## config.mk

```make
export PLATFORM = asap7
export DESIGN_NAME = prog_clock_divider
export DESIGN_NICKNAME = d
export VERILOG_FILES = /design/src/rtl/prog_clock_divider.sv
export SDC_FILE = /design/constraint.sdc
export NUM_CORES = 1
export LEC_CHECK = 0
export ABC_AREA = 1
export BUFFER_PORTS_ARGS = -buffer_cell BUFx2_ASAP7_75t_R
export CAP_MARGIN = 40
export CORE_MARGIN = 2.5
export CORE_UTILIZATION = 35
export CORNER = BC
export CTS_BUF_LIST = BUFx4_ASAP7_75t_R BUFx8_ASAP7_75t_R BUFx16f_ASAP7_75t_R
export DETAILED_ROUTE_END_ITERATION = 16
export GPL_TIMING_DRIVEN = 0
export HOLD_SLACK_MARGIN = 12.0
export PLACE_DENSITY_LB_ADDON = 0.3
export SLEW_MARGIN = 10
export SYNTH_ARGS = -nofsm -noshare
export SYNTH_HDL_FRONTEND = slang
export SYNTH_SLANG_ARGS = --single-unit
```

## constraint.sdc

```tcl
# times in ps, capacitances in fF
create_clock -name clk -period 414 [get_ports clk]
set_input_delay 41.4 -clock clk [delete_from_list [all_inputs] [get_ports clk]]
set_output_delay 41.4 -clock clk [all_outputs]
set_load 2 [all_outputs]
```

## src/rtl/prog_clock_divider.sv

```systemverilog
// prog_clock_divider: runtime-programmable divided clock plus a bank of free-running power-of-two taps.
// Optional build macro CLKDIV_ODD_DUTY50_EN: exact 50% duty on odd ratios using one negedge flop.
module prog_clock_divider #(
    parameter int CNT_W       = 8,
    parameter int TAP_N       = 4,
    parameter int DEFAULT_DIV = 4
) (
    input  logic             clk,
    input  logic             rst,
    input  logic             en,
    input  logic [CNT_W-1:0] div_val,
    input  logic             div_load,
    output logic             div_busy,
    output logic             div_err,
    output logic             clk_out,
    output logic             clk_out_tick,
    output logic [TAP_N-1:0] taps
);
    localparam logic [1:0] S_IDLE = 2'd0;
    localparam logic [1:0] S_RUN  = 2'd1;
    localparam logic [1:0] S_PEND = 2'd2;
    localparam logic [CNT_W-1:0] DEF_DIV = CNT_W'(DEFAULT_DIV);

    logic [1:0]       state_q, state_d;
    logic [CNT_W-1:0] cnt_q, cnt_d;
    logic [CNT_W-1:0] active_q, active_d;
    logic [CNT_W-1:0] pend_q, pend_d;
    logic [CNT_W-1:0] hi_d;
    logic [TAP_N-1:0] taps_q, taps_d;
    logic             clk_pos_q, clk_pos_d;
    logic             tick_q, tick_d;
    logic             err_q, err_d;
    logic             wrap, load_ok, run_d;

    assign wrap    = cnt_q == active_q - CNT_W'(1);
    assign err_d   = div_load && (div_val < CNT_W'(2) || state_q == S_PEND);
    assign load_ok = div_load && !err_d;

    // Next-state logic: ratio changes and stops only land on period boundaries.
    always_comb begin
        state_d  = state_q;
        cnt_d    = '0;
        active_d = active_q;
        pend_d   = pend_q;
        taps_d   = taps_q + TAP_N'(1);
        case (state_q)
            S_IDLE: begin
                state_d = en ? S_RUN : S_IDLE;
                if (load_ok) active_d = div_val;
            end
            S_RUN: begin
                cnt_d = wrap ? '0 : cnt_q + CNT_W'(1);
                if (wrap && !en) begin
                    state_d = S_IDLE;
                    if (load_ok) active_d = div_val;
                end else if (load_ok) begin
                    state_d = S_PEND;
                    pend_d  = div_val;
                end
            end
            default: begin
                cnt_d = wrap ? '0 : cnt_q + CNT_W'(1);
                if (wrap) begin
                    active_d = pend_q;
                    state_d  = en ? S_RUN : S_IDLE;
                end
            end
        endcase
`ifdef CLKDIV_ODD_DUTY50_EN
        hi_d      = active_d >> 1;
`else
        hi_d      = (active_d >> 1) + CNT_W'(active_d[0]);
`endif
        run_d     = state_d != S_IDLE;
        clk_pos_d = run_d && (cnt_d < hi_d);
        tick_d    = run_d && (cnt_d == '0);
    end

    // Divider state, counters and registered outputs; reset truncates any period in flight.
    always_ff @(posedge clk or negedge rst) begin
        if (!rst) begin
            state_q   <= S_IDLE;
            cnt_q     <= '0;
            active_q  <= DEF_DIV;
            pend_q    <= DEF_DIV;
            taps_q    <= '0;
            clk_pos_q <= 1'b0;
            tick_q    <= 1'b0;
            err_q     <= 1'b0;
        end else begin
            state_q   <= state_d;
            cnt_q     <= cnt_d;
            active_q  <= active_d;
            pend_q    <= pend_d;
            taps_q    <= taps_d;
            clk_pos_q <= clk_pos_d;
            tick_q    <= tick_d;
            err_q     <= err_d;
        end
    end

`ifdef CLKDIV_ODD_DUTY50_EN
    logic neg_q, neg_d;

    // Half-cycle copy of the posedge output, only used to stretch odd-ratio high phases.
    always_comb begin
        neg_d = active_q[0] & clk_pos_q;
    end

    // Negedge stage: ORed with the posedge output to give N/2 clocks high on odd N.
    always_ff @(negedge clk or negedge rst) begin
        if (!rst) neg_q <= 1'b0;
        else      neg_q <= neg_d;
    end

    assign clk_out = clk_pos_q | neg_q;
`else
    assign clk_out = clk_pos_q;
`endif

    assign clk_out_tick = tick_q;
    assign div_busy     = state_q == S_PEND;
    assign div_err      = err_q;
    assign taps         = taps_q;
endmodule

```

=== Yosys cells after proc, flatten, opt, wreduce, memory -nomap -nowiden ===
Index checks and enable logic that the tools add are counted.

* Flip-flop bits (word level): 33
* Input bits: 12
* Output and inout bits: 8
* Logic and storage cells: 41

* Add/sub/neg operators: 4
* Magnitude comparators: 2
* Equal/unequal tests: 3
* Multiplexer cells: 11
* Bitwise operators: 1
* Reduce and logical (&&, ||, !) cells: 12

{| class="wikitable"
|+ Operators by type and width
! kind !! number
|-
| $mux 8 || 5
|-
| $pmux 8 s2 || 1
|-
| $add 7x1->8 || 1
|-
| $add 8x1->8 const B || 1
|-
| $eq 8x8->1 || 1
|-
| $logic_not 8->1 || 1
|-
| $lt 8x2->1 const B || 1
|-
| $lt 8x8->1 || 1
|-
| $sub 8x1->8 const B || 1
|-
| $mux 2 || 3
|-
| $logic_and 1x1->1 || 5
|-
| $add 4x1->4 const B || 1
|-
| $pmux 2 s2 || 1
|-
| $reduce_and 3->1 || 1
|-
| $eq 2x1->1 const B || 1
|-
| $eq 2x2->1 const B || 1
|-
| $logic_not 1->1 || 2
|-
| $logic_not 2->1 || 1
|-
| $reduce_bool 2->1 || 1
|-
| $logic_or 1x1->1 || 1
|-
| $mux 1 || 1
|-
| $not 1->1 || 1
|}

=== Depth between registers and ports, before layout ===
Gate-level depths: netlist of the first run.

* Depth after elaboration: 11
* Mapped depth: 22
* Gate-level depth less buffers: 20

=== Worst setup path before layout of the first run ===
Ideal clock, no wire load.

* Kind: register to register
* Start point: register active_q[4]
* End point: register clk_pos_q, in the netlist clk_out
* Library setup time: 14.9 ps
* Arrival time: 338.5 ps
* Required time: 399.1 ps
* Setup slack: 60.6 ps
* Stages on the path, launching flop included: 20
* Path buffers: 1
* Cell sequence: DFFASRHQNx1 -> INVx1 -> AND2x2 -> NOR2x1 -> NAND2x1 -> OAI21x1 -> NAND3x2 -> BUFx12f -> AOI21x1 -> AOI21x1 -> INVx2 -> NOR2x2 -> NOR2x2 -> NAND2x2 -> OAI21x1 -> AOI21x1 -> NOR2x1 -> NAND3x1 -> NOR2x1 -> NOR2x2

* Cells in the longest elaborated chain, start to end: 8
* Elaborated cells on any way between the ends: 16
* Those cells by class: add/sub (2); order compare (1); eq/ne (1); mux (9); reduce/logical (3)

{| class="wikitable"
|+ RTL lines
! what !! line !! text
|-
| start: declaration || 26 || <nowiki>logic [CNT_W-1:0] active_q, active_d;</nowiki>
|-
| start signal: assignment || 93 || <nowiki>active_q <= active_d;</nowiki>
|-
| $sub 8x1->8 || 35 || <nowiki>assign wrap = cnt_q == active_q - CNT_W'(1);</nowiki>
|-
| $eq 8x8->1 || 35 ||
|-
| $logic_and 1x1->1 || 53 || <nowiki>if (wrap && !en) begin</nowiki>
|-
| $mux 8 || 53 ||
|-
| $pmux 8 s2 || 46 || <nowiki>case (state_q)</nowiki>
|-
| $add 7x1->8 || 72 || <nowiki>hi_d = (active_d >> 1) + CNT_W'(active_d[0]);</nowiki>
|-
| $lt 8x8->1 || 75 || <nowiki>clk_pos_d = run_d && (cnt_d < hi_d);</nowiki>
|-
| $logic_and 1x1->1 * || 75 ||
|-
| net clk_pos_d || 30 || <nowiki>logic clk_pos_q, clk_pos_d;</nowiki>
|-
| end signal: assignment || 96 || <nowiki>clk_pos_q <= clk_pos_d;</nowiki>
|-
| end: declaration || 30 ||
|}

Mark *: on every way through the listed nets, which the timed path passes. The rest lies on a longest branch.
A chain may end at the register's enable or synchronous reset.

=== Final worst setup path of the first run ===
Same ends and word-level chain as after synthesis.

==> impl_summary.log, run 1 <==
INFO  metric crit_chain = INVx1 > AND2x2 > NOR2x1 > NAND2x1 > OAI21x1 > NAND3x2 > NOR2x2 > NAND2x1 > AOI21x1 > NOR2x2 > NOR2x2 > NAND2x2 > OAI21x1 > AOI21x1 > NOR2x1 > NAND3x1 > NOR2x1 > NOR2x2
INFO  metric fraction_of_final_layout_cells_with_drive_strength_greater_than_1 = 0.257
INFO  metric worst_hold_path_type = in -> reg
INFO  metric routed-wl-m3 = 572 um
INFO  metric global_route.usage.total = 0.0449
INFO  metric avgViaCountPerCell = 6.21
INFO  metric rows = 44
INFO  metric via_count = 3521
INFO  metric synthesis.area_per_instance = 0.124 um^2
INFO  metric irDropWorstVdd = 4.18 mV
INFO  metric netlist_top_cells_count = NOR2x1 (62), NAND2x1 (54), INVx1 (45), OAI21x1 (44), AOI21x1 (36)
INFO  metric cts_inserted_buffers = 5
INFO  metric finalWirelength = 1080 um
INFO  metric path_class = reg -> reg
INFO  metric dp_hpwl = 877 um
INFO  metric worst_r2r_startpoint = active_q[4]$_DFF_PN0_
INFO  metric critPathArrivalTime = 419 ps
INFO  metric share_of_the_cycle_needed_by_the_critical_path_after_routing = 0.942
INFO  metric grt_max_degree = 34
INFO  metric post-route-min-period = 390 ps
INFO  metric synth.most_common_cell = NOR2x1
INFO  metric dominantRegCellSynth = DFFASRHQNx1
INFO  metric simple_logic_cell_fraction_of_the_synthesized_area = 0.397
INFO  metric insertion_delay = 43 ps
INFO  metric timing.critical_path.to_type = flop
INFO  metric synth_largest_area_cell = DFFASRHQNx1
INFO  metric timing.fmax = 2560 MHz
INFO  metric end_of_the_worst_hold_path = pend_q[7]$_DFFE_PN0P_
INFO  metric globalplace.congestion = 0.538
INFO  metric core_region_area = 144 um^2
INFO  metric share_of_synthesized_area_occupied_by_flip_flops_and_latches = 0.241
INFO  metric rr_worst_depth = 18
INFO  metric critPathTopFamily = simple AND/OR/NAND/NOR gates
INFO  metric wl_m4 = 55 um
INFO  metric synth-compound-area-share = 0.216
INFO  metric setup-violations-final = 0
INFO  metric timing_max_transition_violations_final = 0
INFO  metric ctsHtreeMaxLevel = 2
INFO  metric crit_path_start_kind = flop
INFO  metric timing.critical_path.fanout_max = 7
INFO  metric drc_violation_total_after_the_first_tritonroute_iteration = 21
INFO  metric cts.path.max_buffers = 2
INFO  metric syn_area = 51.8 um^2
INFO  metric die_area = 295 um^2
INFO  metric clock-sinks = 33
INFO  metric cp.buffers_inverters = 1
INFO  metric die-height = 17.2 um
INFO  metric yosys_register_bits = 33
INFO  metric count_of_inserted_antenna_diode_cells = 0
INFO  metric setup.reg_to_reg.worst_slack = 24 ps
INFO  metric flow.area_growth_from_synthesis = 12.1%
INFO  metric cellPowerDensity = 21300 nW/um^2
INFO  metric worst_pin_slew = 118 ps
INFO  metric port_buffers = 18
INFO  metric fillers = 737
INFO  metric timing.max_cap.violations = 0
INFO  metric design.portCount = 20
INFO  metric worstHoldPathCells = 2
INFO  metric drc = 0
INFO  metric synthArstFlopShare = 1.00
INFO  metric yosys.area_share.adder = 0
INFO  metric routedLengthm2 = 421 um
INFO  metric synthTopCellsByArea = DFFASRHQNx1 (24%), NOR2x1 (10%), OAI21x1 (9.9%), NAND2x1 (9.1%), AOI21x1 (8.1%)
INFO  metric grt.overflow.total = 0
INFO  metric finalHoldWorstSlack = 14.3 ps
INFO  metric ctsResizeCount = 0
INFO  metric critical_path.startpoint = active_q[4]$_DFF_PN0_
INFO  metric cts_root_buffer = BUFx4
INFO  metric synth.distinct_cells = 29
INFO  metric clock_skew = 2.92 ps
INFO  metric drt.antenna.violating_nets = 0
INFO  metric critical-path-max-stage-delay = 59 ps
INFO  metric crit_required = 443 ps
INFO  metric grt_first_pass_wirelength = 1720 um
INFO  metric cp_common_cell = NOR2x2
INFO  metric die-width = 17.2 um
INFO  metric cts_tree = done
INFO  metric initial_core_util = 0.361
INFO  metric footprint_of_the_multi_input_gates = 34.5 um^2
INFO  metric path_depth = 18
INFO  metric first_global_vias = 3496
INFO  metric synth.top_cell.area_share = 0.241
INFO  metric worst_r2r_endpoint = clk_out$_DFF_PN0_
INFO  metric crit_slowest_cell = DFFASRHQNx1
INFO  metric status = finished clean
INFO  metric first_pass_iters = 3
INFO  metric ff_latch_area = 12.5 um^2
INFO  metric detail_route.wl_per_cell = 1.90 um
INFO  metric synthXorXnorAreaFrac = 0.0526
INFO  metric synth_cells = 418
INFO  metric holdCritStartpoint = div_val[7]
INFO  metric worst_slew_margin_rel = 0.631
INFO  metric power.leakage = 31.8 nW
INFO  metric count_of_yosys_warnings_during_synthesis = 1
INFO  metric synth_comb_area_leader = simple AND/OR/NAND/NOR gates
INFO  metric nNetsFinal = 490
INFO  metric path_clk_slew = 18 ps
INFO  metric finalHoldViolCount = 0
INFO  metric setup_tns_final = 0 ps
INFO  metric grt_setup_unrepaired = false
[cells in the final DEF (no fill, tap or decap)]
master / instances
TIEHIx1: 33
INVx4: 1
DFFASRHQNx1: 33
NAND2x2: 20
XNOR2x2: 2
NOR2x2: 16
NOR3x2: 1
AND2x2: 7
AO21x1: 17
INVx5: 1
XOR2x2: 15
NOR3x1: 8
BUFx4: 5
INVx3: 1
INVx1: 45
OR4x1: 5
AOI21x1: 36
AOI22x1: 1
AO32x1: 1
OR5x1: 2
INVx2: 8
BUFx12f: 3
AND3x1: 9
BUFx6f: 2
BUFx3: 3
NAND2x1: 54
NAND3x2: 2
NAND3x1: 5
OAI21x1: 44
NOR2x1: 62
BUFx2: 35
OA21x2: 1
OR3x1: 1
[state kept, by name, indices dropped and copies added, names as in the netlist]
register      cells
pend_q            8
div_err           1
clk_out           1
taps              4
clk_out_tick      1
active_q          8
state_q           2
cnt_q             8
[metal layers]
layer	vias up	part of all wire	GRT usage
M2	1980	0.39	0.0940
M7	-	0	0
M6	0	0	0
M1	1406	-	-
M3	115	0.53	0.0981
M5	0	0.027	0.0115
M4	20	0.051	0.0113
[how the worst max path moves through the flow]
stage	slack (ps)	end
3_5_place_dp	30	clk_out$_DFF_PN0_
2_1_floorplan	61	clk_out$_DFF_PN0_
3_3_place_gp	35	clk_out$_DFF_PN0_
4_1_cts	27	clk_out$_DFF_PN0_
6_report	24	clk_out$_DFF_PN0_
5_1_grt	9	clk_out$_DFF_PN0_
[kinds of logic (layout without fill, tap and decap cells)]
logic type	after synthesis	count (layout)
and+or+nand+nor	192	192
AOI/OAI and AO/OA	100	100
buffers and inverters	75	104
DFF	33	33
xor gates and xnor gates	17	17
other	1	33
[per-stage QoR]
step / instances / utilization / instance area (um^2) / power [W] / worst slack [ps]
finish: 567 / 0.404 / 58.1 / 0.00124 / 23.8
floorplan: 450 / - / 53.2 / 0.00107 / 60.6
CTS: 567 / 0.404 / 58.1 / 0.00125 / 27.2
global route: 567 / 0.404 / 58.1 / 0.00129 / 9.27
detailed placement: 556 / 0.398 / 57.1 / 0.00116 / 30.2
global placement: 556 / 0.398 / 57.1 / 0.00115 / 35.2
[power by group]
group	switching [W]	total, W	internal, W
combinational	0.000596	0.000940	0.000344
clock	0.0000481	0.0000817	0.0000337
sequential	0.0000460	0.000217	0.000171
total	0.000690	0.00124	0.000549
[area by class of cell]
| type | count | area share |
|---|---|---|
| clock inverter | 3 | 0.00452 |
| sequential | 33 | 0.215 |
| timing repair buffer | 21 | 0.0263 |
| tap | 88 | 0.0442 |
| inverter | 53 | 0.0419 |
| clock buffer | 5 | 0.00878 |
| buffer | 22 | 0.0406 |
| tie | 33 | 0.0248 |
| multi-input combinational | 309 | 0.594 |
[what timing repair did]
item / 4_1_cts / 5_1_grt
setup buffers: 0 / 0
hold buffers: 3 / 0
hold endpoints to repair: 3 / 0
Power figures use the tool's default switching activity.
==> run 2: changes to the inputs <==
CORE_UTILIZATION = 40   (was 35)
RECOVER_POWER = 100   (was not set)
==> run 2 against run 1 <==
Core utilization rose by 5.4 points. Highest routed layer unchanged. First-iteration DRC count up 110%. Critical path type unchanged. Combinational power shrank 1%. Clock power grew 10%. Via count is 1.9% lower. Maximum frequency is 1.2% lower. Critical endpoint unchanged. Sequential share of layout area is 0.20 points higher. Die area shrank 8.9%. Clock skew about the same. Final cell count shrank 1.4%. Largest power group unchanged.
==> impl_summary.log, run 2 (synthesized netlist as in run 1, its figures left out) <==
INFO  metric die_area = 268 um^2
INFO  metric layout_setup_ws = 19.2 ps
INFO  metric cts.path.max_buffers = 2
INFO  metric cellPowerDensity = 21400 nW/um^2
INFO  metric first_global_vias = 3369
INFO  metric critical_path.startpoint = active_q[4]$_DFF_PN0_
INFO  metric utilization = 0.459
INFO  metric core_region_area = 126 um^2
INFO  metric critPathArrivalTime = 424 ps
INFO  metric pre_cts_ws = 29.3 ps
INFO  metric timing.max_cap.violations = 0
INFO  metric cts_root_buffer = BUFx4
INFO  metric grt.overflow.total = 0
INFO  metric clock_skew = 2.89 ps
INFO  metric post-route-min-period = 395 ps
INFO  metric irDropWorstVdd = 3.54 mV
INFO  metric grt_max_degree = 34
INFO  metric avgViaCountPerCell = 6.18
INFO  metric design.portCount = 20
INFO  metric insertion_delay = 42 ps
INFO  metric worst_r2r_startpoint = active_q[4]$_DFF_PN0_
INFO  metric total_non_filler_cell_area_in_the_finished_layout = 57.6 um^2
INFO  metric layout.cells.most_common_list = NOR2x1 (62), NAND2x1 (57), INVx1 (45)
INFO  metric worst_slew_margin_rel = 0.649
INFO  metric power.leakage = 31.6 nW
INFO  metric port_buffers = 18
INFO  metric final_common_cell = NOR2x1
INFO  metric cts_setup_buffers = 0
INFO  metric ctsHtreeMaxLevel = 2
INFO  metric global_route.usage.total = 0.0485
INFO  metric routedLengthm2 = 400 um
INFO  metric finalHoldViolCount = 0
INFO  metric flow.area_growth_from_synthesis = 11.1%
INFO  metric drc_violation_total_after_the_first_tritonroute_iteration = 45
INFO  metric finalHoldWorstSlack = 13.1 ps
INFO  metric via_count = 3453
INFO  metric holdCritStartpoint = div_val[0]
INFO  metric largest_registers = active_q: 8 flops, cnt_q: 8 flops, pend_q: 8 flops
INFO  metric rows = 41
INFO  metric grt_first_pass_wirelength = 1660 um
INFO  metric cts_tree = done
INFO  metric routed-wl-m3 = 543 um
INFO  metric fraction_of_final_layout_cells_with_drive_strength_greater_than_1 = 0.245
INFO  metric finalWirelength = 1040 um
INFO  metric ctsResizeCount = 0
INFO  metric nNetsFinal = 488
INFO  metric setup_tns_final = 0 ps
INFO  metric die-height = 16.4 um
INFO  metric detail_route.wl_per_cell = 1.86 um
INFO  metric postPlaceCellArea = 56.9 um^2
INFO  metric setup-violations-final = 0
INFO  metric count_of_inserted_antenna_diode_cells = 0
INFO  metric crit_required = 443 ps
INFO  metric path_class = reg -> reg
INFO  metric status = finished clean
INFO  metric dp_hpwl = 850 um
INFO  metric globalplace.congestion = 0.578
INFO  metric worst_hold_path_type = in -> reg
INFO  metric path_clk_slew = 17 ps
INFO  metric first_pass_iters = 2
INFO  metric wl_m4 = 69 um
INFO  metric share_of_the_cycle_needed_by_the_critical_path_after_routing = 0.954
INFO  metric timing.critical_path.to_type = flop
INFO  metric hold_buffers = 1
INFO  metric cts_inserted_buffers = 5
INFO  metric drt.antenna.violating_nets = 0
INFO  metric timing.fmax = 2530 MHz
INFO  metric die-width = 16.4 um
INFO  metric drc = 0
INFO  metric worst_pin_slew = 112 ps
INFO  metric timing_max_transition_violations_final = 0
INFO  metric crit_path_start_kind = flop
INFO  metric grt_setup_unrepaired = false
INFO  metric clock-sinks = 33
INFO  metric timing.critical_path.fanout_max = 10
INFO  metric initial_core_util = 0.413
## run 2: changes by cell type in the layout (fill, tap and decap cells not counted), sizes merged
cell  change
INV       -2
## run 2: power breakdown
group,internal [W],total [W],switching [W]
clock,0.0000466,0.0000899,0.0000432
combinational,0.000341,0.000928,0.000587
sequential,0.000171,0.000216,0.0000443
total,0.000559,0.00123,0.000674
## run 2: cell type report
cell class / count / area, um^2
tie: 33 / 1.44
timing repair buffer: 19 / 1.39
sequential: 33 / 12.5
clock buffer: 7 / 0.787
clock inverter: 1 / 0.0729
buffer: 22 / 2.36
multi-input combinational: 309 / 34.2
tap: 82 / 2.39
fill: 694 / 68.0
inverter: 53 / 2.43
## run 2: through the flow
stage               std cells  total power, W
global placement          550         0.00115
detailed placement        550         0.00116
global route              559         0.00129
CTS                       559         0.00125
finish                    559         0.00123
floorplan                 450         0.00107
## run 2: layer usage
layer,vias to the layer above,GRT usage,share of wire
M5,0,0.0123,0.027
M7,-,0,0
M2,1902,0.104,0.38
M3,128,0.105,0.52
M4,20,0.0127,0.066
M6,0,0,0
M1,1403,-,-
## run 2: worst max-delay path, stage by stage (launching register included)
cell         delay [ps]
DFFASRHQNx1          58
INVx1                33
AND2x2               22
NOR2x1               10
NAND2x1              12
OAI21x1              19
INVx2                13
NOR3x1               29
BUFx12f              24
NAND2x1              11
AOI21x1              16
INVx2                10
NOR2x2               12
NOR2x2               15
NAND2x2              11
OAI21x1              15
NAND2x2               9
XOR2x2               24
NAND3x1              10
NOR2x1               13
NOR2x2                7
## run 2: worst paths after layout
kind / to / slack (ps) / cells after the start
max: clk_out$_DFF_PN0_ / 19 / 20
min: pend_q[0]$_DFFE_PN0P_ / 13 / 2
max reg2reg: clk_out$_DFF_PN0_ / 19 / 20
min reg2reg: taps[0]$_DFF_PN0_ / 39 / 0
max in group asynchronous: active_q[2]$_DFF_PN1_ / 350 / 1
min in group asynchronous: pend_q[5]$_DFFE_PN0P_ / 18 / 1
==> run 3: changes to the inputs <==
ABC_AREA = not set   (was 1)
PLACE_DENSITY = 0.65   (was not set)
PLACE_DENSITY_LB_ADDON = not set   (was 0.3)
REMOVE_ABC_BUFFERS = 1   (was not set)
==> run 3 against run 2 <==
Via count fell by 16%. Sequential share of layout area rose by 7.4 points. Flip-flop and latch count unchanged. Highest routed layer unchanged. Core utilization grew 0.85 points. Critical path depth shrank 8. Synthesized area shrank 26%. Worst hold slack better by 1.2 ps.
==> impl_summary.log, run 3 <==
INFO  metric status = finished clean
INFO  metric cts_tree = done
INFO  metric global_route.usage.total = 0.0446
INFO  metric irDropWorstVdd = 1.26 mV
INFO  metric critPathTopFamily = simple AND/OR/NAND/NOR gates
INFO  metric flow.area_growth_from_synthesis = 11.7%
INFO  metric cp.buffers_inverters = 0
INFO  metric synth_largest_area_cell = DFFASRHQNx1
INFO  metric yosys_register_bits = 33
INFO  metric synthesis.area_per_instance = 0.137 um^2
INFO  metric clock_skew = 2.87 ps
INFO  metric routed-wl-m3 = 396 um
INFO  metric design.portCount = 20
INFO  metric die_area = 219 um^2
INFO  metric path_clk_slew = 16 ps
INFO  metric critPathArrivalTime = 418 ps
INFO  metric netlist_top_cells_count = INVx1 (35), DFFASRHQNx1 (33), AND2x2 (19), AO21x1 (19), OR3x1 (18)
INFO  metric synth.distinct_cells = 45
INFO  metric avgViaCountPerCell = 7.26
INFO  metric insertion_delay = 42 ps
INFO  metric worst_pin_slew = 113 ps
INFO  metric setup-violations-final = 0
INFO  metric clock-sinks = 33
INFO  metric initial_core_util = 0.418
INFO  metric layout.cells.most_common_list = INVx1 (35), DFFASRHQNx1 (33), TIEHIx1 (33)
INFO  metric cts_setup_buffers = 0
INFO  metric utilization = 0.467
INFO  metric cts.path.max_buffers = 2
INFO  metric worst_r2r_startpoint = active_q[1]$_DFF_PN0_
INFO  metric timing.critical_path.fanout_max = 8
INFO  metric path_depth = 12
INFO  metric critical_path.startpoint = active_q[1]$_DFF_PN0_
INFO  metric crit_required = 442 ps
INFO  metric power.leakage = 26.0 nW
INFO  metric postPlaceCellArea = 42.2 um^2
INFO  metric timing.critical_path.to_type = flop
INFO  metric synth.most_common_cell = INVx1
INFO  metric drc_violation_total_after_the_first_tritonroute_iteration = 51
INFO  metric first_global_vias = 2484
INFO  metric ctsHtreeMaxLevel = 2
INFO  metric hold_buffers = 0
INFO  metric finalWirelength = 806 um
INFO  metric cts_root_buffer = BUFx4
INFO  metric die-width = 14.8 um
INFO  metric via_count = 2903
INFO  metric fraction_of_final_layout_cells_with_drive_strength_greater_than_1 = 0.312
INFO  metric crit_chain = AND5x1 > AND2x2 > AND4x1 > OA31x2 > AND3x4 > AOI211x1 > AOI22x1 > AND4x2 > AND3x1 > OA22x2 > OA211x2 > AO21x2
INFO  metric grt_max_degree = 34
INFO  metric nNetsFinal = 341
INFO  metric total_non_filler_cell_area_in_the_finished_layout = 42.9 um^2
INFO  metric count_of_inserted_antenna_diode_cells = 0
INFO  metric timing_max_transition_violations_final = 0
INFO  metric synth_cells = 281
INFO  metric wl_m4 = 73 um
INFO  metric worst_r2r_endpoint = clk_out$_DFF_PN0_
INFO  metric worstHoldPathCells = 2
INFO  metric grt_first_pass_wirelength = 1250 um
INFO  metric crit_path_start_kind = flop
INFO  metric setup.reg_to_reg.worst_slack = 24 ps
INFO  metric setup_tns_final = 0 ps
INFO  metric share_of_the_cycle_needed_by_the_critical_path_after_routing = 0.941
INFO  metric drc = 0
INFO  metric dominantRegCellSynth = DFFASRHQNx1
INFO  metric share_of_synthesized_area_occupied_by_flip_flops_and_latches = 0.326
INFO  metric finalHoldViolCount = 0
INFO  metric path_class = reg -> reg
INFO  metric worst_hold_path_type = in -> reg
INFO  metric post-route-min-period = 390 ps
INFO  metric rows = 35
INFO  metric count_of_yosys_warnings_during_synthesis = 1
INFO  metric dp_hpwl = 613 um
INFO  metric synth.top_cell.area_share = 0.326
INFO  metric critical-path-max-stage-delay = 64 ps
INFO  metric cts_inserted_buffers = 5
INFO  metric grt.overflow.total = 0
INFO  metric cellPowerDensity = 4440 nW/um^2
INFO  metric first_pass_iters = 4
INFO  metric synthTopCellsByArea = DFFASRHQNx1 (33%), AND2x2 (4.3%), AO21x1 (4.3%), OR3x1 (4.1%), INVx1 (4.0%)
INFO  metric port_buffers = 19
INFO  metric core_region_area = 91.9 um^2
INFO  metric ctsResizeCount = 0
INFO  metric routedLengthm2 = 309 um
INFO  metric globalplace.congestion = 0.552
INFO  metric synthArstFlopShare = 1.00
INFO  metric largest_registers = active_q: 8 flops, cnt_q: 8 flops, pend_q: 8 flops
INFO  metric syn_area = 38.4 um^2
INFO  metric detail_route.wl_per_cell = 2.02 um
INFO  metric drt.antenna.violating_nets = 0
INFO  metric timing.fmax = 2570 MHz
INFO  metric rr_worst_depth = 12
INFO  metric crit_slowest_cell = DFFASRHQNx1
INFO  metric timing.max_cap.violations = 0
INFO  metric final_common_cell = INVx1
INFO  metric worst_slew_margin_rel = 0.645
INFO  metric die-height = 14.8 um
INFO  metric worst_setup_path_end = clk_out$_DFF_PN0_
INFO  metric grt_setup_unrepaired = false
[run 3: cell count changes in the layout (fill, tap and decap cells not counted), moves of 10 or more]
cell	change
BUFx2	-14
INVx1	-10
NAND2x1	-40
NOR2x2	-16
OR3x1	+17
NAND2x2	-17
AOI21x1	-32
AND2x2	+12
NOR2x1	-53
OAI21x1	-38
[run 3: routing by layer]
layer	vias up	GRT usage	share of wire
M6	0	0	0
M3	173	0.0883	0.49
M4	22	0.0115	0.091
M5	0	0.0132	0.033
M1	1069	-	-
M7	-	0	0
M2	1639	0.102	0.38
[run 3: logic make-up after synthesis]
family / Yosys count / share of synthesized area
AND/OR/NAND/NOR: 112 / 0.286
AO/OA/AOI/OAI: 73 / 0.249
buffers and inverters: 45 / 0.0676
flip-flops: 33 / 0.326
XOR/XNOR: 15 / 0.0630
adder cells (fa/ha/maj): 2 / 0.00683
other: 1 / 0.00114
[run 3: cell type report]
| class | count | area, um^2 |
|---|---|---|
| fill | 509 | 48.9 |
| inverter | 35 | 1.53 |
| clock buffer | 7 | 0.860 |
| timing repair buffer | 19 | 1.39 |
| multi-input combinational | 202 | 23.1 |
| tie | 33 | 1.44 |
| sequential | 33 | 12.5 |
| clock inverter | 1 | 0.0583 |
| tap | 70 | 2.04 |
[run 3: worst min path at each step]
stage	end	slack (ps)	startpoint
final	div_err$_DFF_PN0_	14	div_load
after global routing	div_err$_DFF_PN0_	12	div_load
after CTS	div_err$_DFF_PN0_	14	div_load
after detailed placement	taps[0]$_DFF_PN0_	42	taps[0]$_DFF_PN0_
after global placement	taps[0]$_DFF_PN0_	41	taps[0]$_DFF_PN0_
after floorplan	active_q[2]$_DFF_PN1_	16	rst
[run 3: metrics by stage]
stage	total power [W]	cells	hold WS (ps)	setup WS, ps
floorplan	0.0000927	303	15.6	54.7
global placement	0.0000996	392	40.6	35.4
detailed placement	0.0000996	392	41.6	34.4
CTS	0.000192	400	13.8	32.9
global route	0.000197	400	12.4	13.4
finish	0.000190	400	14.3	24.4
[run 3: worst reg2reg max path, stage by stage, from the launching register on]
cell,delay (ps)
DFFASRHQNx1,64
AND5x1,53
AND2x2,25
AND4x1,26
OA31x2,29
AND3x4,26
AOI211x1,20
AOI22x1,23
AND4x2,38
AND3x1,21
OA22x2,18
OA211x2,20
AO21x2,15
[run 3: power by group]
group	internal, W	leakage, nW	switching [W]	total, W
clock network	0.0000512	0.718	0.0000420	0.0000932
logic	0.00000263	21.4	0.00000841	0.0000111
registers	0.0000861	3.86	0.0000000515	0.0000862
total	0.000140	26.0	0.0000505	0.000190
